$ cat src/rtl/voice_allocator_if.sv
`default_nettype none
// ============================================================================
// Module   : voice_allocator_if
// Brief    : Note-event handshake, ADSR update and voice lookup bundle.
// Revision : 1.0
// ============================================================================
interface voice_allocator_if;
    logic       i_note_valid;
    logic       i_note_on;
    logic [6:0] i_note_num;
    logic       o_note_ready;

    logic [1:0] i_pipeline_state;
    logic       o_upd_flag;
    logic       o_upd_note_status;
    logic [7:0] o_upd_voice_index;

    logic [7:0] i_lookup_voice;
    logic [6:0] o_lookup_note;
    logic       o_lookup_active;

    modport master (
        output i_note_valid, i_note_on, i_note_num, i_pipeline_state, i_lookup_voice,
        input  o_note_ready, o_upd_flag, o_upd_note_status, o_upd_voice_index,
               o_lookup_note, o_lookup_active
    );

    modport slave (
        input  i_note_valid, i_note_on, i_note_num, i_pipeline_state, i_lookup_voice,
        output o_note_ready, o_upd_flag, o_upd_note_status, o_upd_voice_index,
               o_lookup_note, o_lookup_active
    );
endinterface
`default_nettype wire

$ cat src/rtl/voice_allocator.sv
`default_nettype none
// ============================================================================
// Module   : voice_allocator
// Brief    : Maps note events onto voice slots and paces ADSR keystate updates.
// Revision : 1.0
// ============================================================================
module voice_allocator #(
    parameter int NUM_VOICES = 8,
    parameter int AGE_W      = 8
) (
    input  wire logic         i_clk,
    input  wire logic         i_reset_n,
    voice_allocator_if.slave  bus
);

    localparam int              IDX_W          = (NUM_VOICES > 1) ? $clog2(NUM_VOICES) : 1;
    localparam logic [IDX_W-1:0] c_LAST_IDX    = IDX_W'(NUM_VOICES - 1);
    localparam logic [8:0]      c_NUM_VOICES_9 = 9'(NUM_VOICES);
    localparam logic [1:0]      c_PIPE_CLEAR   = 2'd2;

    typedef enum logic [1:0] {
        S_IDLE  = 2'd0,
        S_SCAN  = 2'd1,
        S_ISSUE = 2'd2,
        S_DRAIN = 2'd3
    } state_t;

    state_t r_state;
    state_t w_next_state;

    logic             r_active [NUM_VOICES];
    logic [6:0]       r_note   [NUM_VOICES];
    logic [AGE_W-1:0] r_age    [NUM_VOICES];

    logic             r_note_on;
    logic [6:0]       r_note_num;
    logic [IDX_W-1:0] r_scan_idx;
    logic             r_match_found;
    logic [IDX_W-1:0] r_match_idx;
    logic             r_free_found;
    logic [IDX_W-1:0] r_free_idx;
    logic [IDX_W-1:0] r_oldest_idx;
    logic [AGE_W-1:0] r_oldest_age;
    logic             r_hold_status;
    logic [7:0]       r_hold_index;

    logic             w_ready;
    logic             w_flag;
    logic             w_hit;
    logic             w_match_any;
    logic             w_pulse;
    logic [IDX_W-1:0] w_target;
    logic             w_lookup_in_range;
    logic [IDX_W-1:0] w_lookup_idx;

    assign w_hit       = r_active[r_scan_idx] && (r_note[r_scan_idx] == r_note_num);
    assign w_match_any = r_match_found || w_hit;
    assign w_pulse     = r_note_on || r_match_found;
    assign w_target    = r_match_found ? r_match_idx :
                         r_free_found  ? r_free_idx  : r_oldest_idx;

    always_ff @(posedge i_clk or negedge i_reset_n) begin
        if (!i_reset_n) begin
            r_state <= S_IDLE;
        end else begin
            r_state <= w_next_state;
        end
    end

    always_comb begin
        w_next_state = r_state;
        w_ready      = 1'b0;
        w_flag       = 1'b0;
        case (r_state)
            S_IDLE: begin
                w_ready = 1'b1;
                if (bus.i_note_valid) begin
                    w_next_state = S_SCAN;
                end
            end
            S_SCAN: begin
                // A note-off that matched nothing has no work to issue.
                if (r_scan_idx == c_LAST_IDX) begin
                    w_next_state = (!r_note_on && !w_match_any) ? S_IDLE : S_ISSUE;
                end
            end
            S_ISSUE: begin
                w_flag       = w_pulse;
                w_next_state = w_pulse ? S_DRAIN : S_IDLE;
            end
            S_DRAIN: begin
                if (bus.i_pipeline_state == c_PIPE_CLEAR) begin
                    w_next_state = S_IDLE;
                end
            end
            default: begin
                w_next_state = S_IDLE;
            end
        endcase
    end

    always_ff @(posedge i_clk or negedge i_reset_n) begin
        if (!i_reset_n) begin
            for (int v = 0; v < NUM_VOICES; v++) begin
                r_active[v] <= 1'b0;
                r_note[v]   <= 7'd0;
                r_age[v]    <= '0;
            end
            r_note_on     <= 1'b0;
            r_note_num    <= 7'd0;
            r_scan_idx    <= '0;
            r_match_found <= 1'b0;
            r_match_idx   <= '0;
            r_free_found  <= 1'b0;
            r_free_idx    <= '0;
            r_oldest_idx  <= '0;
            r_oldest_age  <= '0;
            r_hold_status <= 1'b0;
            r_hold_index  <= 8'd0;
        end else begin
            case (r_state)
                S_IDLE: begin
                    if (bus.i_note_valid) begin
                        r_note_on     <= bus.i_note_on;
                        r_note_num    <= bus.i_note_num;
                        r_scan_idx    <= '0;
                        r_match_found <= 1'b0;
                        r_match_idx   <= '0;
                        r_free_found  <= 1'b0;
                        r_free_idx    <= '0;
                        r_oldest_idx  <= '0;
                        r_oldest_age  <= '0;
                    end
                end
                S_SCAN: begin
                    if (w_hit && !r_match_found) begin
                        r_match_found <= 1'b1;
                        r_match_idx   <= r_scan_idx;
                    end
                    if (!r_active[r_scan_idx] && !r_free_found) begin
                        r_free_found <= 1'b1;
                        r_free_idx   <= r_scan_idx;
                    end
                    // Strictly greater keeps ties on the lowest index.
                    if (r_age[r_scan_idx] > r_oldest_age) begin
                        r_oldest_idx <= r_scan_idx;
                        r_oldest_age <= r_age[r_scan_idx];
                    end
                    if (r_scan_idx != c_LAST_IDX) begin
                        r_scan_idx <= r_scan_idx + 1'b1;
                    end
                end
                S_ISSUE: begin
                    if (r_note_on) begin
                        for (int v = 0; v < NUM_VOICES; v++) begin
                            if (w_target == IDX_W'(v)) begin
                                r_active[v] <= 1'b1;
                                r_note[v]   <= r_note_num;
                                r_age[v]    <= '0;
                            end else if (r_age[v] != '1) begin
                                r_age[v] <= r_age[v] + 1'b1;
                            end
                        end
                        r_hold_status <= 1'b1;
                        r_hold_index  <= 8'(w_target);
                    end else if (r_match_found) begin
                        r_active[r_match_idx] <= 1'b0;
                        r_hold_status         <= 1'b0;
                        r_hold_index          <= 8'(r_match_idx);
                    end
                end
                default: begin
                end
            endcase
        end
    end

    // Update fields are live during the issue cycle and hold afterwards.
    assign bus.o_note_ready      = w_ready;
    assign bus.o_upd_flag        = w_flag;
    assign bus.o_upd_note_status = w_flag ? r_note_on : r_hold_status;
    assign bus.o_upd_voice_index = w_flag ? 8'(w_target) : r_hold_index;

    assign w_lookup_in_range   = ({1'b0, bus.i_lookup_voice} < c_NUM_VOICES_9);
    assign w_lookup_idx        = bus.i_lookup_voice[IDX_W-1:0];
    assign bus.o_lookup_active = w_lookup_in_range && r_active[w_lookup_idx];
    assign bus.o_lookup_note   = w_lookup_in_range ? r_note[w_lookup_idx] : 7'd0;

endmodule
`default_nettype wire

$ cat src/flat_wrapper.sv
// flat-port wrapper written by rule: the top's interface ports become plain ports
module voice_allocator_flat 
#(
    parameter int NUM_VOICES = 8,
    parameter int AGE_W      = 8
)
  (i_clk, i_reset_n, bus_i_note_valid, bus_i_note_on, bus_i_note_num, bus_i_pipeline_state, bus_i_lookup_voice, bus_o_note_ready, bus_o_upd_flag, bus_o_upd_note_status, bus_o_upd_voice_index, bus_o_lookup_note, bus_o_lookup_active);
  voice_allocator_if bus_i ();
  input  wire logic i_clk;
  input  wire logic i_reset_n;
  input wire logic [$bits(bus_i.i_note_valid)-1:0] bus_i_note_valid;
  input wire logic [$bits(bus_i.i_note_on)-1:0] bus_i_note_on;
  input wire logic [$bits(bus_i.i_note_num)-1:0] bus_i_note_num;
  input wire logic [$bits(bus_i.i_pipeline_state)-1:0] bus_i_pipeline_state;
  input wire logic [$bits(bus_i.i_lookup_voice)-1:0] bus_i_lookup_voice;
  output wire logic [$bits(bus_i.o_note_ready)-1:0] bus_o_note_ready;
  output wire logic [$bits(bus_i.o_upd_flag)-1:0] bus_o_upd_flag;
  output wire logic [$bits(bus_i.o_upd_note_status)-1:0] bus_o_upd_note_status;
  output wire logic [$bits(bus_i.o_upd_voice_index)-1:0] bus_o_upd_voice_index;
  output wire logic [$bits(bus_i.o_lookup_note)-1:0] bus_o_lookup_note;
  output wire logic [$bits(bus_i.o_lookup_active)-1:0] bus_o_lookup_active;
  assign bus_i.i_note_valid = bus_i_note_valid;
  assign bus_i.i_note_on = bus_i_note_on;
  assign bus_i.i_note_num = bus_i_note_num;
  assign bus_i.i_pipeline_state = bus_i_pipeline_state;
  assign bus_i.i_lookup_voice = bus_i_lookup_voice;
  assign bus_o_note_ready = bus_i.o_note_ready;
  assign bus_o_upd_flag = bus_i.o_upd_flag;
  assign bus_o_upd_note_status = bus_i.o_upd_note_status;
  assign bus_o_upd_voice_index = bus_i.o_upd_voice_index;
  assign bus_o_lookup_note = bus_i.o_lookup_note;
  assign bus_o_lookup_active = bus_i.o_lookup_active;
  voice_allocator #(.NUM_VOICES(NUM_VOICES), .AGE_W(AGE_W)) u_core (.i_clk(i_clk), .i_reset_n(i_reset_n), .bus(bus_i));
endmodule
$ cat config.mk
export PLATFORM = asap7
export DESIGN_NAME = voice_allocator_flat
export DESIGN_NICKNAME = d
export VERILOG_FILES = /design/src/rtl/voice_allocator_if.sv /design/src/rtl/voice_allocator.sv /design/src/flat_wrapper.sv
export SDC_FILE = /design/constraint.sdc
export NUM_CORES = 1
export LEC_CHECK = 0
export BUFFER_PORTS_ARGS = -buffer_cell BUFx2_ASAP7_75t_R
export CAP_MARGIN = 25
export CORE_MARGIN = 1.5
export CORE_UTILIZATION = 40
export CORNER = TC
export DETAILED_ROUTE_END_ITERATION = 8
export PLACE_DENSITY = 0.55
export SYNTH_ARGS = -nofsm -noshare
export SYNTH_HDL_FRONTEND = slang
export SYNTH_SLANG_ARGS = --single-unit
$ cat constraint.sdc
# times in ps, capacitances in fF
create_clock -name i_clk -period 519 [get_ports i_clk]
set_clock_uncertainty 15 [all_clocks]
set_input_delay 77.85 -clock i_clk [delete_from_list [all_inputs] [get_ports i_clk]]
set_output_delay 77.85 -clock i_clk [all_outputs]
set_load 1 [all_outputs]
==> load_flow_metrics.sql, run 1 <==
INSERT INTO impl_metrics (metric_group, metric, value, unit) VALUES
('global_route', 'remaining_overflow_grt', '0', ''),
('clock_network', 'cts_buffer_depth', '2', ''),
('die', 'dieArea', '506', 'um^2'),
('clock_network', 'cts_inserted_buffers', '17', ''),
('detailed_routing', 'route.final.wire_length', '3680', 'um'),
('clock_network', 'tritoncts_num_sinks', '164', ''),
('cells_and_area', 'number_of_filler_cells_placed_in_the_layout', '2034', ''),
('timing', 'grt_setup_unrepaired', 'no', ''),
('global_route', 'number_of_global_route_vias_before_repair', '9596', ''),
('flow_run', 'maxCapViolCount', '0', ''),
('hold_path', 'min_to', 'u_core.r_note_num[1]$_DFFE_PN0P_', ''),
('cells_and_area', 'final_nets', '1329', ''),
('critical_path', 'crit_required', '426', 'ps'),
('detailed_routing', 'routed_wire_length_per_instance', '2.52', 'um'),
('place', 'global_placement_routability_congestion', '0.588', ''),
('clock_network', 'cts.root.buffer_cell', 'BUFx4_ASAP7_75t_R', ''),
('critical_path', 'end_kind', 'primary output', ''),
('critical_path', 'critPathMaxStageDelay', '105', 'ps'),
('outcome', 'run_status', 'complete, no violations', ''),
('power', 'final_total_power', '1.89', 'mW'),
('yosys', 'syn_inst', '1120', ''),
('clock_network', 'postCtsHoldBufs', '8', ''),
('die', 'core_box_area', '373', 'um^2'),
('yosys', 'synth_top_area_share', '0.409', ''),
('die', 'height_of_the_die', '22.5', 'um'),
('yosys', 'synth.distinct_cells', '42', ''),
('cells_and_area', 'syn_to_final_growth', '10.6', '%'),
('yosys', 'post_synthesis_cell_area', '152', 'um^2'),
('yosys', 'synth.ff_latch_count', '164', ''),
('clock_network', 'clock_latency', '91', 'ps'),
('critical_path', 'crit_path_cell_trace', 'AND2x2 > OR3x1 > NAND2x1 > OA21x2 > BUFx2', ''),
('global_route', 'track_usage', '0.0883', ''),
('critical_path', 'timing.setup.critical_path_class', 'reg -> out', ''),
('critical_path', 'family_with_the_most_delay_on_the_worst_path', 'simple AND/OR/NAND/NOR gates', ''),
('hold_path', 'worst_hold_path_type', 'in -> reg', ''),
('timing', 'timing.slew.headroom', '0.498', ''),
('critical_path', 'worstReg2RegStart', 'u_core.r_scan_idx[1]$_DFFE_PN0P_', ''),
('global_route', 'grt_max_degree', '71', ''),
('detailed_routing', 'route.vias.total', '11000', ''),
('detailed_routing', 'route.detailed.drc', '0', ''),
('yosys', 'synthesized_area_per_cell', '0.136', 'um^2'),
('critical_path', 'reg2reg_slack', '34', 'ps'),
('critical_path', 'r2r.worst_path.cells', '10', ''),
('clock_network', 'clk_pin_slew_worst_paths', '18', 'ps'),
('clock_network', 'ctsResizeCount', '0', ''),
('detailed_routing', 'firstDrtPassIters', '4', ''),
('critical_path', 'worst-endpoint-arrival', '396', 'ps'),
('power', 'static-leakage-power', '123', 'nW'),
('die', 'die_w', '22.5', 'um'),
('die', 'design.portCount', '40', ''),
('yosys', 'yosys_synthesis_warning_count', '1', ''),
('yosys', 'yosys-top-cells-area', 'DFFASRHQNx1_ASAP7_75t_R 41%, NAND2x1_ASAP7_75t_R 9.2%, OA211x2_ASAP7_75t_R 7.0%', ''),
('hold_path', 'hold_depth', '3', ''),
('place', 'detailed_place_hpwl', '2680', 'um'),
('detailed_routing', 'vias_per_cell', '7.56', ''),
('timing', 'post-route-min-period', '489', 'ps'),
('critical_path', 'crit_path_buffers_inverters', '1', ''),
('yosys', 'synth.largest_area_cell', 'DFFASRHQNx1_ASAP7_75t_R', ''),
('detailed_routing', 'final_antenna_net_count', '0', ''),
('die', 'starting_density', '0.408', ''),
('clock_network', 'cts_tree', 'done', ''),
('critical_path', 'crit_path_start_kind', 'flip-flop', ''),
('yosys', 'sequential_fraction_of_the_synthesis_area', '0.409', ''),
('critical_path', 'timing.critical_path.fanout_max', '13', ''),
('power', 'powerDensity', '11200', 'nW/um^2'),
('cells_and_area', 'post_route_cells_drive_above_1_share', '0.277', ''),
('timing', 'maxClockFrequency', '2.05', 'GHz'),
('place', 'port_buffers', '34', ''),
('hold_path', 'hold_path.startpoint', 'bus_i_note_num[1]', ''),
('timing', 'worst_slew_pin_tran', '161', 'ps'),
('clock_network', 'htreeDepth', '4', '');
[per-layer routing]
layer  vias up  wire length (um)  track usage
M1        4051                 -            -
M2        6446              1560        0.215
M3         485              1820        0.174
M4          57               243       0.0217
M5           0                60       0.0198
M6           0                 0            0
M7           -                 0            0
[worst max path at each step]
stage                                     startpoint                                  to  slack (ps)  cells after the start
finish              u_core.r_match_found$_DFFE_PN0P_            bus_o_upd_voice_index[1]          30                      5
global route        u_core.r_match_found$_DFFE_PN0P_               bus_o_upd_note_status          10                      5
floorplan           u_core.r_scan_idx[0]$_DFFE_PN0P_  u_core.r_oldest_age[5]$_DFFE_PN0P_          92                     10
global placement    u_core.r_scan_idx[1]$_DFFE_PN0P_  u_core.r_oldest_idx[0]$_DFFE_PN0P_          46                     10
detailed placement  u_core.r_scan_idx[1]$_DFFE_PN0P_  u_core.r_oldest_idx[1]$_DFFE_PN0P_          47                     10
CTS                 u_core.r_match_found$_DFFE_PN0P_               bus_o_upd_note_status          24                      5
[per-stage QoR]
step | instance area (um^2) | setup slack (ps) | hold slack (ps) | instances
finish | 168 | 30.1 | 8.98 | 1461
CTS | 168 | 24.1 | 1.20 | 1457
detailed placement | 162 | 46.8 | 41.7 | 1419
global route | 168 | 10.3 | 0.253 | 1461
floorplan | 159 | 92.3 | 39.8 | 1287
global placement | 162 | 46.4 | 40.8 | 1419
[power by group]
group,leakage [nW],switching [mW],total [mW],internal [mW]
clock,7.05,0.147,0.325,0.178
combinational,90.6,0.511,0.962,0.450
sequential,25.2,0.143,0.603,0.459
[placed cells by master (no fill, tap or decap), drive strengths merged]
cell type  netlist  layout
NAND2          159     159
INV            100     106
OR2             21      21
OR3             56      56
NOR2            48      48
AO21            68      68
OA211           91      91
AOI21           37      37
TIELO            1       5
AND3            57      57
OA31             1       1
DFFASRHQN      164     164
AO33             3       3
AO32             4       4
OAI22            2       2
AO22             3       3
OA21            73      73
OAI21           43      43
NAND3            3       3
AOI22            2       2
AO221            7       7
NOR3             1       1
MAJ              2       2
XNOR2           10      10
AND5             1       1
BUF             75     101
AND4             3       3
OR5              6       6
AND2            42      42
AO211            2       2
XOR2            12      12
OR4             20      20
AOI211           2       2
TIEHI            1     164
[layout make-up]
type | count | area, um^2 | share of cell area
clock buffer | 24 | 4.40 | 0.0262
clock inverter | 6 | 0.510 | 0.00304
inverter | 100 | 4.51 | 0.0268
multi-input combinational | 779 | 78.5 | 0.467
sequential | 164 | 62.2 | 0.370
tap | 142 | 4.14 | 0.0246
tie | 169 | 7.39 | 0.0440
timing repair buffer | 77 | 6.56 | 0.0390
[synth_stat cells]
cell / number
TIELOx1_ASAP7_75t_R: 1
AOI22x1_ASAP7_75t_R: 2
DFFASRHQNx1_ASAP7_75t_R: 164
AO21x1_ASAP7_75t_R: 68
NOR3x1_ASAP7_75t_R: 1
OR4x2_ASAP7_75t_R: 2
OR3x1_ASAP7_75t_R: 56
OA21x2_ASAP7_75t_R: 73
AND5x1_ASAP7_75t_R: 1
BUFx6f_ASAP7_75t_R: 5
BUFx3_ASAP7_75t_R: 5
AO22x1_ASAP7_75t_R: 3
INVx8_ASAP7_75t_R: 1
BUFx2_ASAP7_75t_R: 59
BUFx12f_ASAP7_75t_R: 4
AND4x1_ASAP7_75t_R: 3
BUFx4f_ASAP7_75t_R: 2
INVx2_ASAP7_75t_R: 2
AO211x2_ASAP7_75t_R: 2
AOI211x1_ASAP7_75t_R: 2
OA211x2_ASAP7_75t_R: 91
NOR2x1_ASAP7_75t_R: 48
OAI22x1_ASAP7_75t_R: 2
AO32x1_ASAP7_75t_R: 4
TIEHIx1_ASAP7_75t_R: 1
AO221x1_ASAP7_75t_R: 7
XNOR2x1_ASAP7_75t_R: 3
OR2x2_ASAP7_75t_R: 21
OAI21x1_ASAP7_75t_R: 43
AO33x2_ASAP7_75t_R: 3
OR5x1_ASAP7_75t_R: 6
AND3x1_ASAP7_75t_R: 57
AOI21x1_ASAP7_75t_R: 37
XOR2x2_ASAP7_75t_R: 12
MAJx2_ASAP7_75t_R: 2
INVx1_ASAP7_75t_R: 97
OA31x2_ASAP7_75t_R: 1
NAND2x1_ASAP7_75t_R: 159
AND2x2_ASAP7_75t_R: 42
OR4x1_ASAP7_75t_R: 18
NAND3x1_ASAP7_75t_R: 3
XNOR2x2_ASAP7_75t_R: 7
[sequential cells by signal, indices dropped and copies added (netlist names)]
register              flops
u_core.r_hold_index       3
u_core.r_match_idx        3
u_core.r_oldest_age       8
u_core.r_oldest_idx       3
u_core.r_note_num         7
u_core.r_active           8
u_core.r_note            56
u_core.r_scan_idx         3
u_core.r_hold_status      1
u_core.r_note_on          1
u_core.r_free_found       1
u_core.r_match_found      1
u_core.r_age             64
u_core.r_free_idx         3
u_core.r_state            2
[worst min-delay path, delay by kind of cell]
| family | cells | cell delay, ps |
|---|---|---|
| AO/OA/AOI/OAI | 1 | 20 |
| buffers and inverters | 2 | 32 |
[cell families after synthesis]
logic type	count (synthesis)	synth area share
buf+inv	175	0.0741
flops	164	0.409
xor+xnor	22	0.0235
compound gates	338	0.245
simple gates	417	0.246
other cells	2	0.000576
fa+ha+maj	2	0.00173
Note: power is estimated with default switching activity, not from simulation.
==> run 2: changes to the inputs <==
==> constraint.sdc (replaced) <==
# times in ps, capacitances in fF
create_clock -name i_clk -period 460 [get_ports i_clk]
set_clock_uncertainty 15 [all_clocks]
set_input_delay 69 -clock i_clk [delete_from_list [all_inputs] [get_ports i_clk]]
set_output_delay 69 -clock i_clk [all_outputs]
set_load 1 [all_outputs]
==> load_flow_metrics.sql, run 2 (synthesized netlist as in run 1, its figures left out) <==
INSERT INTO impl_metrics (metric_group, metric, value, unit) VALUES
('detailed_routing', 'route.vias.total', '11500', ''),
('clock_network', 'clk_pin_slew_worst_paths', '18', 'ps'),
('power', 'static-leakage-power', '134', 'nW'),
('cells_and_area', 'post_route_cells_drive_above_1_share', '0.310', ''),
('cells_and_area', 'largest_register', 'u_core.r_age', ''),
('cells_and_area', 'finish.instance_area', '175', 'um^2'),
('cells_and_area', 'syn_to_final_growth', '15.1', '%'),
('place', 'global_placement_routability_congestion', '0.580', ''),
('clock_network', 'cts_inserted_buffers', '17', ''),
('clock_network', 'tritoncts_num_sinks', '164', ''),
('critical_path', 'worstReg2RegStart', 'u_core.r_scan_idx[1]$_DFFE_PN0P_', ''),
('clock_network', 'htreeDepth', '4', ''),
('power', 'peakVddDrop', '3.78', 'mV'),
('timing', 'timing.slew.headroom', '0.442', ''),
('timing', 'worst_slew_pin_tran', '179', 'ps'),
('die', 'starting_density', '0.408', ''),
('outcome', 'violations', 'negative setup slack', ''),
('die', 'core_box_area', '373', 'um^2'),
('global_route', 'remaining_overflow_grt', '0', ''),
('detailed_routing', 'routedLengthm2', '1600', 'um'),
('critical_path', 'end_kind', 'flip-flop', ''),
('timing', 'drv_slew', '0', ''),
('critical_path', 'crit_path_start_kind', 'flip-flop', ''),
('place', 'placed_cells', '1456', ''),
('critical_path', 'worst-endpoint-arrival', '521', 'ps'),
('critical_path', 'r2r.worst_path.cells', '10', ''),
('critical_path', 'timing.setup.critical_path_class', 'reg -> reg', ''),
('timing', 'maxClockFrequency', '2.14', 'GHz'),
('die', 'fp-row-count', '71', ''),
('timing', 'worst_hold_slack', '5.01', 'ps'),
('timing', 'grt_setup_unrepaired', 'yes', ''),
('critical_path', 'reg2reg_slack', '-8', 'ps'),
('die', 'die_w', '22.5', 'um'),
('die', 'dieArea', '506', 'um^2'),
('cells_and_area', 'antenna-diode-count', '0', ''),
('detailed_routing', 'm4_wirelength_from_detailed_routing', '285', 'um'),
('detailed_routing', 'route.detailed.drc', '0', ''),
('global_route', 'track_usage', '0.0892', ''),
('cells_and_area', 'post_layout_nonfiller_instances', '1516', ''),
('detailed_routing', 'dr_wl_m3', '1900', 'um'),
('detailed_routing', 'vias_per_cell', '7.56', ''),
('power', 'final_total_power', '2.28', 'mW'),
('detailed_routing', 'firstDrtPassIters', '4', ''),
('place', 'detailed_place_hpwl', '2750', 'um'),
('global_route', 'grt_pass1_wl', '5600', 'um'),
('hold_path', 'worst_hold_path_type', 'in -> async', ''),
('timing', 'tns', '-20.5', 'ps'),
('global_route', 'grt_max_degree', '64', ''),
('detailed_routing', 'initialDrtViolationCount', '244', ''),
('clock_network', 'cts.root.buffer_cell', 'BUFx4_ASAP7_75t_R', ''),
('clock_network', 'clock_latency', '89', 'ps'),
('place', 'dpl-instance-area', '166', 'um^2'),
('global_route', 'number_of_global_route_vias_before_repair', '9682', ''),
('die', 'height_of_the_die', '22.5', 'um'),
('cells_and_area', 'layout_common_cells', '164 x DFFASRHQNx1_ASAP7_75t_R, 164 x TIEHIx1_ASAP7_75t_R, 158 x NAND2x1_ASAP7_75t_R', ''),
('timing', 'finalCritPeriodShare', '1.02', ''),
('timing', 'hold_violations', '0', ''),
('critical_path', 'timing.critical_path.fanout_max', '32', ''),
('die', 'design.portCount', '40', ''),
('detailed_routing', 'final_antenna_net_count', '0', ''),
('critical_path', 'crit_required', '513', 'ps'),
('detailed_routing', 'routed_wire_length_per_instance', '2.52', 'um'),
('timing', 'post-route-worst-setup-slack', '-7.78', 'ps'),
('place', 'port_buffers', '34', ''),
('cells_and_area', 'layout_top_registers', 'u_core.r_age (64), u_core.r_note (56)', ''),
('detailed_routing', 'route.final.wire_length', '3820', 'um'),
('cells_and_area', 'final_nets', '1383', ''),
('timing', 'post-route-min-period', '468', 'ps'),
('clock_network', 'cts_tree', 'done', ''),
('clock_network', 'cts_buffer_depth', '2', ''),
('flow_run', 'maxCapViolCount', '0', ''),
('timing', 'report.final.setup_viol', '3', ''),
('critical_path', 'worst_r2r_endpoint', 'u_core.r_match_idx[0]$_DFFE_PN0P_', ''),
('outcome', 'run_status', 'finished with violations', ''),
('cells_and_area', 'largest_register_ff_count', '64', ''),
('power', 'powerDensity', '13100', 'nW/um^2');
[run 2: cell count changes in the layout (fill, tap and decap cells not counted), sizes merged]
| cell | previous run | this run |
|---|---|---|
| BUF | 101 | 153 |
| INV | 106 | 108 |
| OA31 | 1 | 2 |
[run 2: per-stage QoR]
stage / utilization / setup WS (ps)
after floorplan: - / 33.3
after global placement: 0.445 / 11.2
after detailed placement: 0.445 / 11.9
after CTS: 0.462 / 6.08
after global routing: 0.469 / -9.76
final: 0.469 / -7.78
[run 2: worst max-delay path by stage]
stage / end / slack, ps / start
after floorplan: u_core.r_oldest_age[5]$_DFFE_PN0P_ / 33 / u_core.r_scan_idx[0]$_DFFE_PN0P_
after global placement: u_core.r_match_idx[2]$_DFFE_PN0P_ / 11 / u_core.r_scan_idx[1]$_DFFE_PN0P_
after detailed placement: u_core.r_match_idx[2]$_DFFE_PN0P_ / 12 / u_core.r_scan_idx[1]$_DFFE_PN0P_
after CTS: u_core.r_match_idx[0]$_DFFE_PN0P_ / 6 / u_core.r_scan_idx[0]$_DFFE_PN0P_
after global routing: u_core.r_oldest_idx[2]$_DFFE_PN0P_ / -10 / u_core.r_scan_idx[1]$_DFFE_PN0P_
final: u_core.r_match_idx[0]$_DFFE_PN0P_ / -8 / u_core.r_scan_idx[1]$_DFFE_PN0P_
[run 2: critical path: stages, from the launching register on]
cell,delay [ps]
DFFASRHQNx1_ASAP7_75t_R,73
BUFx12_ASAP7_75t_R,39
OA211x2_ASAP7_75t_R,52
OR3x1_ASAP7_75t_R,35
AND3x1_ASAP7_75t_R,20
OR5x1_ASAP7_75t_R,49
OR5x1_ASAP7_75t_R,55
OA21x2_ASAP7_75t_R,34
BUFx3_ASAP7_75t_R,20
NOR2x1_ASAP7_75t_R,9
AO21x1_ASAP7_75t_R,17
[run 2: layout make-up]
class | instances | area (um^2)
tie cells | 169 | 7.39
multi-input cells | 780 | 79.0
well taps | 142 | 4.14
inverters | 100 | 4.51
flip-flops and latches | 164 | 62.2
clock buffers | 23 | 4.51
fillers | 2007 | 198
repair buffers | 130 | 12.4
clock inverters | 8 | 0.773
[run 2: report_power, final]
group | switching (mW) | leakage (nW) | internal, mW
clock network | 0.173 | 7.61 | 0.210
registers | 0.140 | 25.2 | 0.518
logic | 0.635 | 101 | 0.608
[run 2: per-layer routing]
metal,track usage,share of wire
M4,0.0211,0.075
M2,0.222,0.42
M3,0.179,0.50
M6,0,0
M5,0.0122,0.010
M7,0,0
[run 2: repair_timing]
| action | in CTS | in global routing |
|---|---|---|
| resized for setup | 0 | 30 |
| hold endpoints to repair | 42 | 0 |
| hold buffers | 16 | 0 |
| setup endpoints to repair | 0 | 16 |
| setup buffers | 0 | 10 |
==> run 3: changes to the inputs <==
--- a/config.mk
+++ b/config.mk
@@ -5,6 +5,7 @@
 export SDC_FILE = /design/constraint.sdc
 export NUM_CORES = 1
 export LEC_CHECK = 0
+export ABC_AREA = 1
 export BUFFER_PORTS_ARGS = -buffer_cell BUFx2_ASAP7_75t_R
 export CAP_MARGIN = 25
 export CORE_MARGIN = 1.5
@@ -12,6 +13,7 @@
 export CORNER = TC
 export DETAILED_ROUTE_END_ITERATION = 8
 export PLACE_DENSITY = 0.55
+export REMOVE_ABC_BUFFERS = 1
 export SYNTH_ARGS = -nofsm -noshare
 export SYNTH_HDL_FRONTEND = slang
 export SYNTH_SLANG_ARGS = --single-unit
==> load_flow_metrics.sql, run 3 <==
INSERT INTO impl_metrics (metric_group, metric, value, unit) VALUES
('timing', 'report.final.setup_viol', '0', ''),
('yosys', 'dominantRegCellSynth', 'DFFASRHQNx1_ASAP7_75t_R', ''),
('cells_and_area', 'layout_top_registers', 'u_core.r_age (64), u_core.r_note (56)', ''),
('die', 'core_box_area', '406', 'um^2'),
('detailed_routing', 'route.detailed.drc', '0', ''),
('timing', 'finalCritPeriodShare', '0.967', ''),
('critical_path', 'crit_required', '516', 'ps'),
('cells_and_area', 'post_route_cells_drive_above_1_share', '0.168', ''),
('detailed_routing', 'final_antenna_net_count', '0', ''),
('yosys', 'yosys-top-cells-area', 'DFFASRHQNx1_ASAP7_75t_R 38%, AO21x1_ASAP7_75t_R 11%, NOR2x1_ASAP7_75t_R 9.7%', ''),
('clock_network', 'cts_buffer_depth', '2', ''),
('timing', 'timing.slew.headroom', '0.504', ''),
('detailed_routing', 'route.vias.total', '12000', ''),
('timing', 'hold_violations', '0', ''),
('die', 'starting_density', '0.408', ''),
('power', 'powerDensity', '11500', 'nW/um^2'),
('cells_and_area', 'finish.instance_area', '184', 'um^2'),
('place', 'detailed_place_hpwl', '2960', 'um'),
('flow_run', 'maxCapViolCount', '0', ''),
('cells_and_area', 'final_nets', '1523', ''),
('yosys', 'synthesized_area_per_cell', '0.128', 'um^2'),
('place', 'port_buffers', '34', ''),
('place', 'dpl-instance-area', '177', 'um^2'),
('detailed_routing', 'vias_per_cell', '7.25', ''),
('cells_and_area', 'number_of_filler_cells_placed_in_the_layout', '2186', ''),
('timing', 'drv_slew', '0', ''),
('clock_network', 'tritoncts_num_sinks', '164', ''),
('timing', 'maxClockFrequency', '2.25', 'GHz'),
('yosys', 'syn_inst', '1293', ''),
('critical_path', 'crit_path_start_kind', 'flip-flop', ''),
('detailed_routing', 'initialDrtViolationCount', '282', ''),
('die', 'die_w', '23.3', 'um'),
('timing', 'grt_setup_unrepaired', 'no', ''),
('yosys', 'ys_async_sr_fraction', '1.00', ''),
('cells_and_area', 'layout_common_cells', '203 x AO21x1_ASAP7_75t_R, 184 x NOR2x1_ASAP7_75t_R, 164 x DFFASRHQNx1_ASAP7_75t_R, 164 x TIEHIx1_ASAP7_75t_R, 148 x INVx1_ASAP7_75t_R', ''),
('yosys', 'synth_top_area_share', '0.375', ''),
('global_route', 'grt_pass1_wl', '6110', 'um'),
('yosys', 'synth_top_cells_by_count', '203 x AO21x1_ASAP7_75t_R, 184 x NOR2x1_ASAP7_75t_R, 164 x DFFASRHQNx1_ASAP7_75t_R, 148 x INVx1_ASAP7_75t_R, 114 x NAND2x1_ASAP7_75t_R', ''),
('critical_path', 'timing.setup.critical_path_class', 'reg -> reg', ''),
('timing', 'worst_slew_pin_tran', '159', 'ps'),
('detailed_routing', 'firstDrtPassIters', '4', ''),
('critical_path', 'timing.critical_path.fanout_max', '25', ''),
('power', 'static-leakage-power', '136', 'nW'),
('place', 'global_placement_routability_congestion', '0.579', ''),
('yosys', 'synth.distinct_cells', '39', ''),
('die', 'height_of_the_die', '23.3', 'um'),
('detailed_routing', 'routed_wire_length_per_instance', '2.47', 'um'),
('outcome', 'run_status', 'complete, no violations', ''),
('timing', 'worst_hold_slack', '10.7', 'ps'),
('timing', 'post-route-min-period', '445', 'ps'),
('yosys', 'yosys_synthesis_warning_count', '1', ''),
('clock_network', 'cts_tree', 'done', ''),
('clock_network', 'htreeDepth', '4', ''),
('cells_and_area', 'antenna-diode-count', '0', ''),
('yosys', 'synth.most_common_cell', 'AO21x1_ASAP7_75t_R', ''),
('critical_path', 'end_kind', 'flip-flop', ''),
('power', 'peakVddDrop', '4.59', 'mV'),
('critical_path', 'worst-endpoint-arrival', '500', 'ps'),
('cells_and_area', 'syn_to_final_growth', '10.9', '%'),
('clock_network', 'clock_latency', '92', 'ps'),
('yosys', 'synth.ff_latch_count', '164', ''),
('cells_and_area', 'largest_register_ff_count', '64', ''),
('detailed_routing', 'route.final.wire_length', '4100', 'um'),
('cells_and_area', 'layout_commonest_cell', 'AO21x1_ASAP7_75t_R', ''),
('clock_network', 'cts_inserted_buffers', '17', ''),
('die', 'fp-row-count', '74', ''),
('die', 'design.portCount', '40', ''),
('die', 'dieArea', '545', 'um^2'),
('clock_network', 'cts.root.buffer_cell', 'BUFx4_ASAP7_75t_R', ''),
('global_route', 'track_usage', '0.0929', ''),
('clock_network', 'clk_pin_slew_worst_paths', '17', 'ps'),
('yosys', 'sequential_fraction_of_the_synthesis_area', '0.375', ''),
('yosys', 'synth.largest_area_cell', 'DFFASRHQNx1_ASAP7_75t_R', ''),
('yosys', 'post_synthesis_cell_area', '166', 'um^2'),
('hold_path', 'worst_hold_path_type', 'in -> async', ''),
('global_route', 'number_of_global_route_vias_before_repair', '10400', ''),
('global_route', 'grt_max_degree', '76', ''),
('global_route', 'remaining_overflow_grt', '0', ''),
('cells_and_area', 'largest_register', 'u_core.r_age', '');
[run 3: changes by cell type after synthesis, sizes merged, moves of 15 or more]
cell | before | now
AOI21 | 37 | 59
NAND3 | 3 | 18
INV | 100 | 154
NAND2 | 159 | 124
AO21 | 68 | 203
OA211 | 91 | 12
OAI21 | 43 | 94
OR2 | 21 | 3
NOR2 | 48 | 187
OA21 | 73 | 55
OR4 | 20 | 1
OR3 | 56 | 7
[run 3: cells by family (layout without fill, tap and decap cells)]
family | Yosys count | in the layout | synth area share
other | 2 | 169 | 0.000528
DFF | 164 | 164 | 0.375
adders and majority gates | 1 | 1 | 0.000792
and+or+nand+nor | 453 | 453 | 0.256
buffers and inverters | 222 | 276 | 0.0836
xor gates and xnor gates | 3 | 3 | 0.00290
AOI/OAI and AO/OA | 448 | 448 | 0.281
[run 3: repair_timing]
item,CTS,global route
gates resized for setup,0,0
hold endpoints to repair,54,0
hold buffers,19,0
setup buffers,0,0
[run 3: layer usage]
| layer | global-route usage | vias to the layer above | wire length (um) |
|---|---|---|---|
| M6 | 0 | 0 | 0 |
| M3 | 0.184 | 541 | 2020 |
| M2 | 0.228 | 6958 | 1720 |
| M4 | 0.0209 | 39 | 290 |
| M5 | 0.0203 | 0 | 65 |
| M1 | - | 4511 | - |
| M7 | 0 | - | 0 |
[run 3: where the power goes]
part | internal, mW | leakage [nW] | switching [mW] | total [mW]
Sequential | 0.471 | 24.5 | 0.124 | 0.595
Clock | 0.229 | 7.90 | 0.166 | 0.395
Combinational | 0.416 | 104 | 0.704 | 1.12
Total | 1.12 | 136 | 0.994 | 2.11
[run 3: area by class of cell]
| class | instances | area, um^2 | share of cell area |
|---|---|---|---|
| Tie cell | 169 | 7.39 | 0.0402 |
| Inverter | 154 | 6.93 | 0.0377 |
| Clock buffer | 27 | 5.09 | 0.0277 |
| Timing Repair Buffer | 91 | 7.98 | 0.0434 |
| Multi-Input combinational cell | 905 | 89.5 | 0.487 |
| Sequential cell | 164 | 62.2 | 0.338 |
| Tap cell | 148 | 4.32 | 0.0235 |
| Clock inverter | 4 | 0.350 | 0.00190 |
[run 3: worst paths after layout]
kind	endpoint	slack [ps]	depth (start not counted)	from
setup / recovery	u_core.r_oldest_age[1]$_DFFE_PN0P_	15	14	u_core.r_scan_idx[0]$_DFFE_PN0P_
hold / removal	u_core.r_age[63]$_DFFE_PN0P_	11	3	i_reset_n
setup reg to reg	u_core.r_oldest_age[1]$_DFFE_PN0P_	15	14	u_core.r_scan_idx[0]$_DFFE_PN0P_
hold reg to reg	u_core.r_hold_status$_DFFE_PN0P_	39	1	u_core.r_hold_status$_DFFE_PN0P_
max in group asynchronous	u_core.r_note[17]$_DFFE_PN0P_	316	4	i_reset_n
min in group i_clk	u_core.r_state[1]$_DFFE_PN0P_	14	4	bus_i_pipeline_state[0]
[run 3: metrics by stage]
stage	worst slack (ps)	TNS, ps	power, mW	std cells	utilization
4_1_cts	18.9	0	2.11	1662	0.453
5_1_grt	1.76	0	2.19	1662	0.453
3_3_place_gp	24.8	0	1.71	1612	0.436
6_report	15.3	0	2.11	1662	0.453
3_5_place_dp	22.6	0	1.72	1612	0.436
2_1_floorplan	-296	-5323	1.48	1392	-
[run 3: critical path, cell delays in order (launching register included)]
cell and delay [ps]:
DFFASRHQNx1_ASAP7_75t_R 79, BUFx10_ASAP7_75t_R 46, NOR2x2_ASAP7_75t_R 42, NAND2x1_ASAP7_75t_R 26, NAND3x1_ASAP7_75t_R 18, NAND2x1_ASAP7_75t_R 23
XOR2x2_ASAP7_75t_R 32, NOR2x1_ASAP7_75t_R 13, NAND2x1_ASAP7_75t_R 11, OAI21x1_ASAP7_75t_R 20, INVx2_ASAP7_75t_R 11, AOI21x1_ASAP7_75t_R 14
BUFx3_ASAP7_75t_R 35, NAND2x1_ASAP7_75t_R 17, NAND2x2_ASAP7_75t_R 14
